`src/rtl/hl_eth_pkg.sv`:
```
// ---------------------------------------------------------------------------
// hl_eth_pkg
// Shared definitions for the Hermes Lite Ethernet MII path (receive
// deframer and transmit framer).
//
// Contents:
//   CRC32_POLY     reflected CRC-32 polynomial, processed LSB first
//   CRC32_INIT     CRC register value at the start of each frame
//   CRC32_RESIDUE  register value left after running the CRC over a frame
//                  whose FCS is correct (FCS bytes included)
//   PREAMBLE_NIB   preamble nibble as seen on the 4-bit MII bus
//   SFD_NIB        start-of-frame-delimiter nibble
//   LEN_CNT_W      width of the saturating byte-length counter
//   rxState_e      receive deframer state encoding
// ---------------------------------------------------------------------------
package hl_eth_pkg;

   localparam logic [31:0] CRC32_POLY    = 32'hEDB8_8320;
   localparam logic [31:0] CRC32_INIT    = 32'hFFFF_FFFF;
   localparam logic [31:0] CRC32_RESIDUE = 32'hDEBB_20E3;

   localparam logic [3:0]  PREAMBLE_NIB  = 4'h5;
   localparam logic [3:0]  SFD_NIB       = 4'hD;

   localparam int          LEN_CNT_W     = 12;

   typedef enum logic [2:0] {
      ST_IDLE,
      ST_PREAMBLE,
      ST_DATA,
      ST_END,
      ST_DROP
   } rxState_e;

endpackage

```
`src/rtl/crc32_byte.sv`:
```
// ---------------------------------------------------------------------------
// crc32_byte
// Purely combinational single-byte step of the reflected Ethernet CRC-32.
// Shared by the receive deframer and the transmit framer.
//
// Ports:
//   crc_i   [31:0] in   current CRC register
//   data_i  [7:0]  in   byte to fold in (bit 0 is processed first)
//   crc_o   [31:0] out  CRC register after the byte
// ---------------------------------------------------------------------------
module crc32_byte
   import hl_eth_pkg::*;
(
   input  logic [31:0] crc_i,
   input  logic [7:0]  data_i,
   output logic [31:0] crc_o
);

   logic [31:0] crcWork;

   // The byte is XORed into the low end of the register, then eight
   // shift-right steps fold in the reflected polynomial whenever the bit
   // being shifted out is a one. Unrolled by synthesis into an XOR network.
   always_comb begin
      crcWork = crc_i ^ {24'd0, data_i};
      for (int i = 0; i < 8; i++) begin
         if (crcWork[0]) begin
            crcWork = (crcWork >> 1) ^ CRC32_POLY;
         end else begin
            crcWork = crcWork >> 1;
         end
      end
      crc_o = crcWork;
   end

endmodule

```
`src/rtl/mii_rx_deframer.sv`:
```
// ---------------------------------------------------------------------------
// mii_rx_deframer
// Receive-side MII deframer. Finds preamble/SFD in the PHY nibble stream,
// assembles bytes (low nibble first), hides the 4-byte FCS behind a
// 4-entry delay line, checks CRC-32, length and nibble alignment, and
// delivers DA..last-data-byte to the packet parser, followed by one
// end-of-frame strobe carrying the good/bad verdict.
//
// Parameters:
//   MIN_LEN  minimum frame length in bytes, DA through FCS
//   MAX_LEN  maximum frame length in bytes, DA through FCS
//
// Ports:
//   clk        in        PHY_RX_CLOCK, rising edge
//   rst        in        asynchronous active-high reset
//   rx_nib     in  [3:0] MII receive nibble (PHY_RX)
//   rx_dv      in        MII receive data valid (RX_DV)
//   rx_data    out [7:0] payload byte, qualified by rx_valid
//   rx_valid   out       one-cycle strobe per payload byte
//   rx_sop     out       with rx_valid on the first payload byte
//   rx_eop     out       one-cycle end-of-frame strobe, no data
//   rx_good    out       verdict with rx_eop: no error of any kind
//   crc_err    out       with rx_eop: CRC residue wrong
//   len_err    out       with rx_eop: length out of MIN_LEN..MAX_LEN
//   align_err  out       with rx_eop: frame ended on an odd nibble
//   frame_cnt  out [15:0] wrapping count of good frames
// ---------------------------------------------------------------------------
module mii_rx_deframer
   import hl_eth_pkg::*;
#(
   parameter int MIN_LEN = 64,
   parameter int MAX_LEN = 1518
) (
   input  logic        clk,
   input  logic        rst,
   input  logic [3:0]  rx_nib,
   input  logic        rx_dv,
   output logic [7:0]  rx_data,
   output logic        rx_valid,
   output logic        rx_sop,
   output logic        rx_eop,
   output logic        rx_good,
   output logic        crc_err,
   output logic        len_err,
   output logic        align_err,
   output logic [15:0] frame_cnt
);

   localparam logic [LEN_CNT_W-1:0] MIN_LEN_C = LEN_CNT_W'(MIN_LEN);
   localparam logic [LEN_CNT_W-1:0] MAX_LEN_C = LEN_CNT_W'(MAX_LEN);

   rxState_e               state_q, state_d;

   logic                   armed_q, armed_d;
   logic                   phase_q, phase_d;
   logic [3:0]             lowNib_q, lowNib_d;
   logic [31:0]            crc_q, crc_d;
   logic [LEN_CNT_W-1:0]   lenCnt_q, lenCnt_d;
   logic [3:0][7:0]        delay_q, delay_d;
   logic [2:0]             fill_q, fill_d;
   logic                   sopPending_q, sopPending_d;

   logic [7:0]             rxData_q, rxData_d;
   logic                   rxValid_q, rxValid_d;
   logic                   rxSop_q, rxSop_d;
   logic                   rxEop_q, rxEop_d;
   logic                   rxGood_q, rxGood_d;
   logic                   crcErr_q, crcErr_d;
   logic                   lenErr_q, lenErr_d;
   logic                   alignErr_q, alignErr_d;
   logic [15:0]            frameCnt_q, frameCnt_d;

   logic                   sfdSeen;
   logic                   nibTake;
   logic                   frameEnd;
   logic                   byteDone;
   logic [7:0]             rxByte;
   logic [31:0]            crcNext;
   logic                   crcBad;
   logic                   lenBad;
   logic                   alignBad;
   logic                   frameGood;

   // The byte completes on the high nibble, which is the nibble on the bus
   // in the same cycle as the completion.
   assign rxByte   = {rx_nib, lowNib_q};
   assign byteDone = nibTake & phase_q;

   crc32_byte u_crc32_byte (
      .crc_i  (crc_q),
      .data_i (rxByte),
      .crc_o  (crcNext)
   );

   // Verdict terms, evaluated on the cycle that sees rx_dv fall in DATA.
   // A dangling low nibble (phase_q set) was never folded into the CRC or
   // the length, so those two checks see only whole bytes.
   assign crcBad    = (crc_q != CRC32_RESIDUE);
   assign lenBad    = (lenCnt_q < MIN_LEN_C) || (lenCnt_q > MAX_LEN_C);
   assign alignBad  = phase_q;
   assign frameGood = ~(crcBad | lenBad | alignBad);

   // Next-state logic for the framing FSM. Besides the next state it
   // produces three single-cycle control strobes for the datapath: SFD
   // detected, payload nibble accepted, and frame ended. IDLE refuses to
   // start a frame until rx_dv has been seen low since reset, so a reset
   // landing mid-frame cannot lock onto a 0x5 payload nibble.
   always_comb begin
      state_d  = state_q;
      sfdSeen  = 1'b0;
      nibTake  = 1'b0;
      frameEnd = 1'b0;
      case (state_q)
         ST_IDLE: begin
            if (rx_dv) begin
               if (armed_q && (rx_nib == PREAMBLE_NIB)) begin
                  state_d = ST_PREAMBLE;
               end else begin
                  state_d = ST_DROP;
               end
            end
         end
         ST_PREAMBLE: begin
            if (!rx_dv) begin
               state_d = ST_IDLE;
            end else if (rx_nib == SFD_NIB) begin
               state_d = ST_DATA;
               sfdSeen = 1'b1;
            end else if (rx_nib != PREAMBLE_NIB) begin
               state_d = ST_DROP;
            end
         end
         ST_DATA: begin
            if (!rx_dv) begin
               state_d  = ST_END;
               frameEnd = 1'b1;
            end else begin
               nibTake = 1'b1;
            end
         end
         ST_END: begin
            state_d = ST_IDLE;
         end
         ST_DROP: begin
            if (!rx_dv) begin
               state_d = ST_IDLE;
            end
         end
         default: begin
            state_d = ST_IDLE;
         end
      endcase
   end

   // Datapath next-state. Strobe outputs default low every cycle so each
   // one is a single-cycle pulse. The delay line holds the newest byte in
   // entry 0 and the oldest in entry 3; once four bytes are buffered every
   // new byte pushes the oldest one out to rx_data, which keeps the last
   // four bytes of the frame (the FCS) from ever being emitted.
   always_comb begin
      armed_d      = armed_q | ~rx_dv;
      phase_d      = phase_q;
      lowNib_d     = lowNib_q;
      crc_d        = crc_q;
      lenCnt_d     = lenCnt_q;
      delay_d      = delay_q;
      fill_d       = fill_q;
      sopPending_d = sopPending_q;
      rxData_d     = rxData_q;
      rxValid_d    = 1'b0;
      rxSop_d      = 1'b0;
      rxEop_d      = 1'b0;
      rxGood_d     = 1'b0;
      crcErr_d     = 1'b0;
      lenErr_d     = 1'b0;
      alignErr_d   = 1'b0;
      frameCnt_d   = frameCnt_q;

      if (sfdSeen) begin
         phase_d      = 1'b0;
         crc_d        = CRC32_INIT;
         lenCnt_d     = '0;
         delay_d      = '0;
         fill_d       = 3'd0;
         sopPending_d = 1'b1;
      end

      if (nibTake && !phase_q) begin
         lowNib_d = rx_nib;
         phase_d  = 1'b1;
      end

      if (byteDone) begin
         phase_d = 1'b0;
         crc_d   = crcNext;
         if (lenCnt_q != '1) begin
            lenCnt_d = lenCnt_q + 1'b1;
         end
         if (fill_q == 3'd4) begin
            rxValid_d    = 1'b1;
            rxData_d     = delay_q[3];
            rxSop_d      = sopPending_q;
            sopPending_d = 1'b0;
         end else begin
            fill_d = fill_q + 3'd1;
         end
         delay_d = {delay_q[2:0], rxByte};
      end

      if (frameEnd) begin
         rxEop_d    = 1'b1;
         rxGood_d   = frameGood;
         crcErr_d   = crcBad;
         lenErr_d   = lenBad;
         alignErr_d = alignBad;
         phase_d    = 1'b0;
         if (frameGood) begin
            frameCnt_d = frameCnt_q + 16'd1;
         end
      end
   end

   // State and datapath registers. Reset clears everything, including the
   // armed flag, so any frame in flight when reset hits is dropped.
   always_ff @(posedge clk or posedge rst) begin
      if (rst) begin
         state_q      <= ST_IDLE;
         armed_q      <= 1'b0;
         phase_q      <= 1'b0;
         lowNib_q     <= 4'd0;
         crc_q        <= CRC32_INIT;
         lenCnt_q     <= '0;
         delay_q      <= '0;
         fill_q       <= 3'd0;
         sopPending_q <= 1'b0;
         rxData_q     <= 8'd0;
         rxValid_q    <= 1'b0;
         rxSop_q      <= 1'b0;
         rxEop_q      <= 1'b0;
         rxGood_q     <= 1'b0;
         crcErr_q     <= 1'b0;
         lenErr_q     <= 1'b0;
         alignErr_q   <= 1'b0;
         frameCnt_q   <= 16'd0;
      end else begin
         state_q      <= state_d;
         armed_q      <= armed_d;
         phase_q      <= phase_d;
         lowNib_q     <= lowNib_d;
         crc_q        <= crc_d;
         lenCnt_q     <= lenCnt_d;
         delay_q      <= delay_d;
         fill_q       <= fill_d;
         sopPending_q <= sopPending_d;
         rxData_q     <= rxData_d;
         rxValid_q    <= rxValid_d;
         rxSop_q      <= rxSop_d;
         rxEop_q      <= rxEop_d;
         rxGood_q     <= rxGood_d;
         crcErr_q     <= crcErr_d;
         lenErr_q     <= lenErr_d;
         alignErr_q   <= alignErr_d;
         frameCnt_q   <= frameCnt_d;
      end
   end

   assign rx_data   = rxData_q;
   assign rx_valid  = rxValid_q;
   assign rx_sop    = rxSop_q;
   assign rx_eop    = rxEop_q;
   assign rx_good   = rxGood_q;
   assign crc_err   = crcErr_q;
   assign len_err   = lenErr_q;
   assign align_err = alignErr_q;
   assign frame_cnt = frameCnt_q;

endmodule

```
`config.mk`:
```
export PLATFORM = asap7
export DESIGN_NAME = mii_rx_deframer
export DESIGN_NICKNAME = d
export VERILOG_FILES = /design/src/rtl/hl_eth_pkg.sv /design/src/rtl/crc32_byte.sv /design/src/rtl/mii_rx_deframer.sv
export SDC_FILE = /design/constraint.sdc
export NUM_CORES = 1
export LEC_CHECK = 0
export ABC_CLOCK_PERIOD_IN_PS = 524
export BUFFER_PORTS_ARGS = -buffer_cell BUFx4_ASAP7_75t_R
export CAP_MARGIN = 20
export CORE_MARGIN = 1.5
export CORE_UTILIZATION = 55
export CORNER = TC
export DETAILED_ROUTE_END_ITERATION = 10
export PLACE_DENSITY = 0.84
export SYNTH_ARGS = -nofsm -noshare
export SYNTH_HDL_FRONTEND = slang
export SYNTH_HIERARCHICAL = 1
export SYNTH_MINIMUM_KEEP_SIZE = 0
export SYNTH_SLANG_ARGS = --single-unit
export TNS_END_PERCENT = 5
```
`constraint.sdc`:
```
# times in ps, capacitances in fF
create_clock -name clk -period 524 [get_ports clk]
set_clock_uncertainty 20 [all_clocks]
set_input_delay 0 -clock clk [delete_from_list [all_inputs] [get_ports clk]]
set_output_delay 0 -clock clk [all_outputs]
set_load 1 [all_outputs]
```
Yosys cells after proc, flatten, opt, wreduce, memory -nomap -nowiden:

Cells that the tools add are included.

* output and inout bits: 31
* logic and storage cells: 113
* flip-flop bits (word level): 120
* input bits: 7

* $add $sub $neg: 3
* $lt $le $gt $ge: 2
* equal/unequal tests: 13
* reduce and logical (&&, ||, !) cells: 10
* bitwise operators: 15
* mux-type cells: 49

Operator list (count)
* 2-to-1 mux 32 bit: 12
* NOT 13 -> 14 bit: 8
* 2-to-1 mux 12 bit: 3
* != test 32 bit (second input constant): 1
* bitwise XOR 32 x 8 -> 32 bit: 1
* 2-to-1 mux 3 bit: 10
* 2-to-1 mux 1 bit: 23
* adder 16 x 1 -> 16 bit (second input constant): 1
* adder 12 x 1 -> 12 bit (second input constant): 1
* > comparator 12 x 11 -> 1 bit (second input constant): 1
* < comparator 12 x 7 -> 1 bit (second input constant): 1
* != test 12 bit (second input constant): 1
* case mux 3 bit (4 select lines): 1
* == test 3 bit (second input constant): 2
* != test 2 bit (second input constant): 3
* == test 4 x 3 -> 1 bit (second input constant): 1
* == test 4 bit (second input constant): 1
* != test 4 x 3 -> 1 bit (second input constant): 1
* != test 4 bit (second input constant): 1
* AND reduction 2 bit: 2
* AND reduction 4 bit: 1
* nonzero test 4 bit: 1
* adder 3 x 1 -> 3 bit (second input constant): 1
* == test 3 x 1 -> 1 bit (second input constant): 1
* 9 further kinds: 13

Logic depth before layout (Yosys ltp):

Gate-level depths: netlist (run 1).

* word-level depth: 18
* depth in mapped cells: 9
* depth with buffers taken out: 7

Cells and area by module:

Netlist (run 1), hierarchy kept.

Modules (own cells, without submodules)
* mii_rx_deframer: sequential area each 45.490 sq um, area each 78.178 sq um, instances 1, cells each 465
* crc32_byte: sequential area each 0.000 sq um, area each 11.577 sq um, instances 1, cells each 72

Worst setup path after synthesis (run 1):

Ideal clock, no wire load.

* path kind: reg-to-reg
* from: register crc_q[6]
* to: register frameCnt_q[4], in the netlist frame_cnt[4]
* stages on the path, launching flop included: 8
* required time: 478.8 ps
* buffers on the path: 1
* arrival: 319.4 ps
* period minus slack after synthesis: 364.6 ps
* path slack: 159.4 ps
* library setup time: 25.2 ps
* path through: DFFASRHQNx1 -> OR4x1 -> OR5x1 -> OR3x1 -> OR5x2 -> BUFx6f -> OR4x1 -> XNOR2x1

* word-level cells in the longest chain between the ends: 5

RTL lines
* start: declaration: line mii_rx_deframer.sv:57 `logic [31:0] crc_q, crc_d;`
* start signal: assignment: line mii_rx_deframer.sv:250 `crc_q <= crc_d;`
* != test 32 bit: line mii_rx_deframer.sv:98 `assign crcBad = (crc_q != CRC32_RESIDUE);`
* bitwise OR 1 bit (2 in a row): line mii_rx_deframer.sv:101 `assign frameGood = ~(crcBad | lenBad | alignBad);`
* NOT 1 bit (no source line)
* AND reduction 2 bit (no source line)
* end signal: assignment: line mii_rx_deframer.sv:263 `frameCnt_q <= frameCnt_d;`
* end: declaration: line mii_rx_deframer.sv:71 `logic [15:0] frameCnt_q, frameCnt_d;`

No other way between the ends.
A chain may end at the register's enable or synchronous reset.

Worst setup path after layout (run 1):

* from: register phase_q, in the netlist alignBad
* to: register crc_q[14]

* word-level cells in the longest chain between the ends: 2
* elaborated cells between the ends (all ways): 3
* those cells by class: 1 x mux; 1 x bitwise; 1 x reduce/logical

RTL lines
* start: declaration: line mii_rx_deframer.sv:55 `logic phase_q, phase_d;`
* start signal: assignment: line mii_rx_deframer.sv:248 `phase_q <= phase_d;`
* AND 1 bit (*): line mii_rx_deframer.sv:87 `assign byteDone = nibTake & phase_q;`
* 2-to-1 mux 32 bit or nonzero test 2 bit (tied branches)

Every way passes the cells marked *; elsewhere a longest branch is shown, timed or not.

==> results of run 1 <==
==> timing repair <==
item                                    in CTS  in global routing
hold buffers                                30                  0
endpoints found under the hold margin       55                  0
endpoints found under the setup margin       0                  0
==> cell usage in the layout (no fill, tap or decap), types with 9 or more instances in the layout <==
master       netlist  routed
DFFASRHQNx1      120     120
NAND2x1           15      15
AO21x1            14      13
NOR2x1             9       9
INVx1             90      89
XOR2x2            11      11
OA22x2            32      32
BUFx2             21      32
BUFx10             0      20
TIEHIx1            1     120
XNOR2x2           71      71
OR4x1             23      23
OA21x2            16      16
OAI22x1           32      32
BUFx4              0      38
OR3x1             19      19
==> path summary, 6_finish.rpt <==
path,from,endpoint,cells past startpoint
min in group clk,rx_dv,armed_q$_DFF_PP0_,7
worst max-delay path,alignBad$_DFFE_PP0P_,crc_q[14]$_DFFE_PP1P_,5
worst max register to register,alignBad$_DFFE_PP0P_,crc_q[14]$_DFFE_PP1P_,5
worst min-delay path,rst,delay_q[0]$_DFFE_PP0P_,6
worst min register to register,lowNib_q[2]$_DFFE_PP0P_,delay_q[2]$_DFFE_PP0P_,1
max in group asynchronous,rst,crc_q[30]$_DFFE_PP1P_,6
==> cell families after synthesis <==
family,synth area share
DFF,0.507
AOI/OAI and AO/OA,0.159
buffers and inverters,0.0642
and+or+nand+nor,0.107
xor gates and xnor gates,0.162
other,0.000487
==> critical path, delay by kind of cell, from the launching register on <==
| family | cells | cell delay [ps] |
|---|---|---|
| compound gates | 2 | 101 |
| buf+inv | 2 | 88 |
| flops | 1 | 87 |
| simple gates | 1 | 81 |
==> state kept, by name, indices dropped and copies added, names as in the netlist, 3 cells and up <==
| name | count |
|---|---|
| lenCnt_q | 12 |
| fill_q | 3 |
| crc_q | 32 |
| delay_q | 32 |
| frame_cnt | 16 |
| state_q | 3 |
| lowNib_q | 4 |
| rx_data | 8 |
==> per-stage QoR <==
stage	hold WS (ps)	power (µW)
after floorplan	-14.1	325
after global placement	3.78	335
after detailed placement	4.35	337
after CTS	0.675	642
after global routing	0.466	657
final	-5.06	641
==> layer usage <==
layer / vias to the layer above / track usage / wire length [µm]
M1: 2053 / - / -
M2: 3164 / 0.181 / 532
M3: 378 / 0.160 / 814
M4: 37 / 0.0215 / 160
M5: 0 / 0.0172 / 25
M6: 0 / 0 / 0
M7: - / 0 / 0
==> power groups by stage <==
| stage | clock network (µW) | logic [µW] | registers [µW] |
|---|---|---|---|
| 3_5_place_dp | 0 | 118 | 218 |
| 6_report | 304 | 123 | 214 |
| 4_1_cts | 305 | 122 | 214 |
| 3_3_place_gp | 0 | 117 | 218 |
| 2_1_floorplan | 0 | 109 | 217 |
| 5_1_grt | 314 | 128 | 215 |
==> cell type report <==
cell class                 count  area (µm²)  area share
clock inverter                 7       0.656     0.00609
tap                           92        2.68      0.0249
timing repair buffer          71        6.43      0.0597
sequential                   120        45.5       0.422
tie                          120        5.25      0.0487
inverter                      91        4.02      0.0374
clock buffer                  25        4.68      0.0435
multi-input combinational    302        38.5       0.357
==> flow_metrics.py, run 1 <==
metrics = {
    "drt": {
        "wirelength_mm": 1.53,
        "drtIter0Drc": 213,
        "wl_per_cell_um": 1.85,
        "vias": 5632,
        "drtAntennaViolNets": 0,
        "drc_errors": 0,
        "drt_pre_antenna_iters": 4,
        "viasPerCell": 6.80,
    },
    "worst_hold_path": {
        "holdCritPathClass": "in -> async",
    },
    "outcome": {
        "violations": "negative hold slack",
        "status": "complete, but fails checks",
    },
    "critical_path": {
        "r2r_slack_ps": 103,
        "cp_data_required_time_ps": 566,
        "path_class": "reg -> reg",
        "crit_chain": "INVx1 -> AND5x1 -> AO21x2 -> BUFx3 -> OA22x2",
        "critPathSlowestCell": "DFFASRHQNx1",
        "worstSetupEndpointType": "flop",
        "worstPathArrival_ps": 463,
        "critPathMaxFanout": 30,
        "max_stage_delay_ps": 87,
        "critPathLaunchType": "flop",
    },
    "cells_and_area": {
        "post-route-util": 0.680,
        "area_growth_pct": 20.0,
        "fin_nets": 730,
        "n_fill_cell": 688,
        "insertedDiodeCount": 0,
        "fin_cells": 828,
        "drive_above_1_share": 0.345,
        "final_cell_area_um2": 108,
    },
    "power_and_ir_drop": {
        "netSwitchingPower_uw": 179,
        "clockPowerShare": 0.474,
        "sw_frac_of_total": 0.280,
        "p_per_area_mw_per_mm2": 5950,
        "p_int_uw": 461,
        "p_leak_uw": 0.0854,
        "p_comb_frac": 0.192,
        "sequentialPowerShare": 0.335,
        "ir_drop_uv": 2380,
    },
    "logic_synthesis": {
        "synth_area_leaders": "DFFASRHQNx1 (51%), XNOR2x2 (13%), OA22x2 (5.2%), OAI22x1 (5.2%), INVx1 (4.4%)",
        "synthArstFlopShare": 1.00,
        "yosys-top-cells-count": "DFFASRHQNx1 (120), INVx1 (90), XNOR2x2 (71)",
        "syn_area_um2": 89.8,
        "post_synth.cell_area_avg_um2": 0.167,
        "synthFlopType": "DFFASRHQNx1",
        "synthCells": 537,
        "synth_area_leader_cell": "DFFASRHQNx1",
        "synth_seq_cells": 120,
        "ys_seq_area_frac": 0.507,
        "yosys.cell_count.top_type": "DFFASRHQNx1",
        "synth_top_area_frac": 0.507,
        "synth.distinct_cells": 34,
        "yosys_warnings": 33,
    },
    "place": {
        "gp_congestion": 0.544,
        "dp_slack_ps": 119,
        "dp_cells": 766,
        "place_hpwl_mm": 1.04,
        "port_buffers": 37,
        "placed_area_um2": 100,
    },
    "sta": {
        "final.min_clock_period_ps": 421,
        "layout_setup_ws_ps": 103,
        "hold_viol": 33,
        "rsz0062_at_grt": "false",
        "slew_headroom": 0.402,
        "tightest_slew_ps": 191,
        "fmax_mhz": 2370,
        "period_share": 0.804,
        "whs_ps": -5.06,
        "finalSetupViolCount": 0,
        "setup_tns_ps": 0,
        "slew_viol_final": 0,
    },
    "floorplanning": {
        "start_util": 0.567,
        "dieArea_um2": 249,
        "io_pins": 38,
        "core_area_um2": 158,
        "core.rowCount": 46,
        "die_h_um": 15.8,
        "dieWidth_um": 15.8,
    },
    "grt": {
        "grt_pass1_vias": 5280,
        "grt_max_degree": 89,
        "overflow": 0,
        "grt_pass1_wl_mm": 2.55,
        "track_usage": 0.0779,
    },
    "clocking": {
        "cts_made_buffers": 17,
        "cts_root_buf": "BUFx4",
        "cts_tree": "done",
        "clock_latency_ps": 82,
        "ctsHtreeMaxLevel": 4,
        "cts_resized": 0,
        "path_clk_slew_ps": 14,
        "clock_sinks": 120,
        "postCtsSetupBuffers": 0,
        "ctsLongestPathBuffers": 2,
    },
    "run": {
        "maxCapViolCount": 0,
    },
}
Power figures use the tool's default switching activity.
==> run 2, diff against run 1 <==
--- a/config.mk
+++ b/config.mk
@@ -5,14 +5,14 @@
 export SDC_FILE = /design/constraint.sdc
 export NUM_CORES = 1
 export LEC_CHECK = 0
-export ABC_CLOCK_PERIOD_IN_PS = 524
+export ABC_CLOCK_PERIOD_IN_PS = 441
 export BUFFER_PORTS_ARGS = -buffer_cell BUFx4_ASAP7_75t_R
 export CAP_MARGIN = 20
 export CORE_MARGIN = 1.5
 export CORE_UTILIZATION = 55
 export CORNER = TC
 export DETAILED_ROUTE_END_ITERATION = 10
-export PLACE_DENSITY = 0.84
+export PLACE_DENSITY = 0.81
 export SYNTH_ARGS = -nofsm -noshare
 export SYNTH_HDL_FRONTEND = slang
 export SYNTH_HIERARCHICAL = 1
==> constraint.sdc (replaced) <==
# times in ps, capacitances in fF
create_clock -name clk -period 441 [get_ports clk]
set_clock_uncertainty 20 [all_clocks]
set_input_delay 0 -clock clk [delete_from_list [all_inputs] [get_ports clk]]
set_output_delay 0 -clock clk [all_outputs]
set_load 1 [all_outputs]
==> run 2 against run 1 <==
Compared with the run above:
- the flow still finishes with violations (negative hold slack)
- worst setup slack got worse by 75 ps
- wire length grew 2.2%
- power up 17%
- critical endpoint unchanged
- non-clock buffer count rose by 2
- cell area about the same
- combinational power increased by 20%
- die area stayed put
- critical path type unchanged
- critical path depth did not move
- register-to-register slack worse by 75 ps
- worst hold slack improved by 4.7 ps
- cell count increased by 0.24%
- clock power up 14%
==> flow_metrics.py, run 2 (synthesized netlist as in run 1, its figures left out) <==
metrics = {
    "place": {
        "gp_congestion": 0.549,
        "port_buffers": 37,
        "dp_slack_ps": 55.3,
        "place_hpwl_mm": 1.05,
    },
    "grt": {
        "track_usage": 0.0794,
        "use_m2": 0.178,
        "use_m4": 0.0241,
        "top_usage_layer": "M2",
        "grt_pass1_wl_mm": 2.57,
        "grtUsagem3": 0.166,
        "grt_max_degree": 61,
        "overflow": 0,
        "grt_pass1_vias": 5217,
    },
    "sta": {
        "period_share": 0.938,
        "slew_headroom": 0.218,
        "layout_setup_ws_ps": 27.4,
        "setup_tns_ps": 0,
        "tightest_slew_ps": 250,
        "rsz0062_at_grt": "false",
        "slew_viol_final": 0,
        "finalSetupViolCount": 0,
        "final.min_clock_period_ps": 414,
        "fmax_mhz": 2420,
        "hold_viol": 1,
        "whs_ps": -0.326,
    },
    "critical_path": {
        "critPathLaunchType": "flop",
        "critPathSlowestCell": "BUFx3",
        "startpoint": "state_q[1]$_DFFE_PP0P_",
        "worstPathArrival_ps": 454,
        "path_delay_family": "buffers and inverters",
        "max_stage_delay_ps": 85,
        "worstSetupEndpointType": "flop",
        "cp_data_required_time_ps": 482,
        "crit_buf_inv": 2,
        "crit-reg2reg-launch": "state_q[1]$_DFFE_PP0P_",
        "critPathMaxFanout": 60,
        "crit_chain": "INVx1 -> AND4x1 -> NAND2x1 -> BUFx3 -> OA22x2",
        "path_class": "reg -> reg",
    },
    "run": {
        "maxCapViolCount": 0,
    },
    "clocking": {
        "path_clk_slew_ps": 15,
        "cts_resized": 0,
        "clock_latency_ps": 85,
        "cts_root_buf": "BUFx4",
        "ctsLongestPathBuffers": 2,
        "ctsHtreeMaxLevel": 4,
        "cts_made_buffers": 17,
        "cts_tree": "done",
        "clock_sinks": 120,
    },
    "floorplanning": {
        "start_util": 0.567,
        "core.rowCount": 46,
        "dieWidth_um": 15.8,
        "core_area_um2": 158,
        "io_pins": 38,
        "dieArea_um2": 249,
        "die_h_um": 15.8,
    },
    "drt": {
        "drt_pre_antenna_iters": 4,
        "vias": 5672,
        "drtIter0Drc": 168,
        "wl_per_cell_um": 1.89,
        "viasPerCell": 6.83,
        "drc_errors": 0,
        "drtAntennaViolNets": 0,
        "wirelength_mm": 1.57,
    },
    "outcome": {
        "violations": "negative hold slack",
        "status": "complete, but fails checks",
    },
    "cells_and_area": {
        "fin_nets": 732,
        "n_fill_cell": 708,
        "insertedDiodeCount": 0,
        "area_growth_pct": 19.9,
        "drive_above_1_share": 0.347,
        "layout_common_cells": "DFFASRHQNx1 (120), TIEHIx1 (120), INVx1 (89), XNOR2x2 (71), BUFx4 (38)",
    },
    "worst_hold_path": {
        "holdCritPathClass": "in -> async",
    },
    "power_and_ir_drop": {
        "p_leak_uw": 0.0851,
        "p_per_area_mw_per_mm2": 6960,
        "ir_drop_uv": 2700,
    },
}
-- run 2: layout make-up --
| type | instances | area [µm²] | share of cell area |
|---|---|---|---|
| Tap cell | 92 | 2.68 | 0.0249 |
| Clock inverter | 9 | 0.758 | 0.00705 |
| Tie cell | 120 | 5.25 | 0.0488 |
| Inverter | 91 | 4.02 | 0.0374 |
| Timing Repair Buffer | 73 | 6.53 | 0.0607 |
| Sequential cell | 120 | 45.5 | 0.423 |
| Clock buffer | 23 | 4.37 | 0.0407 |
| Multi-Input combinational cell | 302 | 38.5 | 0.358 |
-- run 2: path summary, 6_finish.rpt --
| path | to | slack, ps | cells past startpoint |
|---|---|---|---|
| setup / recovery | crc_q[14]$_DFFE_PP1P_ | 27 | 5 |
| hold / removal | crc_q[3]$_DFFE_PP1P_ | -0.3 | 5 |
| setup reg to reg | crc_q[14]$_DFFE_PP1P_ | 27 | 5 |
| hold reg to reg | delay_q[2]$_DFFE_PP0P_ | 31 | 1 |
| max in group asynchronous | lenCnt_q[8]$_DFF_PP0_ | 286 | 6 |
| min in group clk | armed_q$_DFF_PP0_ | 3 | 7 |
-- run 2: metal layers --
metal	share of wire	wire [µm]	vias up
M1	-	-	2058
M2	0.34	535	3192
M3	0.54	842	379
M4	0.10	156	38
M5	0.020	31	3
M6	0	0	2
M7	0	0	-
-- run 2: stage by stage --
stage | hold WS (ps) | instance area [µm²] | total power [µW] | util | instances
floorplan | -14.1 | 95.0 | 387 | - | 656
global placement | 3.61 | 100 | 399 | 0.633 | 767
detailed placement | 5.09 | 100 | 400 | 0.633 | 767
CTS | 1.39 | 108 | 750 | 0.680 | 830
global route | 1.15 | 108 | 770 | 0.680 | 830
finish | -0.326 | 108 | 749 | 0.680 | 830
-- run 2: worst reg2reg max path, stage by stage, from the launching register on --
cell and delay, ps:
DFFASRHQNx1 71, INVx1 26, AND4x1 41, NAND2x1 45
BUFx3 86, OA22x2 103
-- run 2: report_power, final --
part           switching, µW  leakage [µW]  internal, µW
Sequential              12.8        0.0198           242
Clock                    136       0.00730           211
Combinational           64.3        0.0580          83.3
Total                    213        0.0851           536
-- run 2: timing repair --
| item | CTS | global route |
|---|---|---|
| endpoints found under the hold margin | 85 | 0 |
| setup buffers | 0 | 0 |
| hold buffers | 31 | 0 |
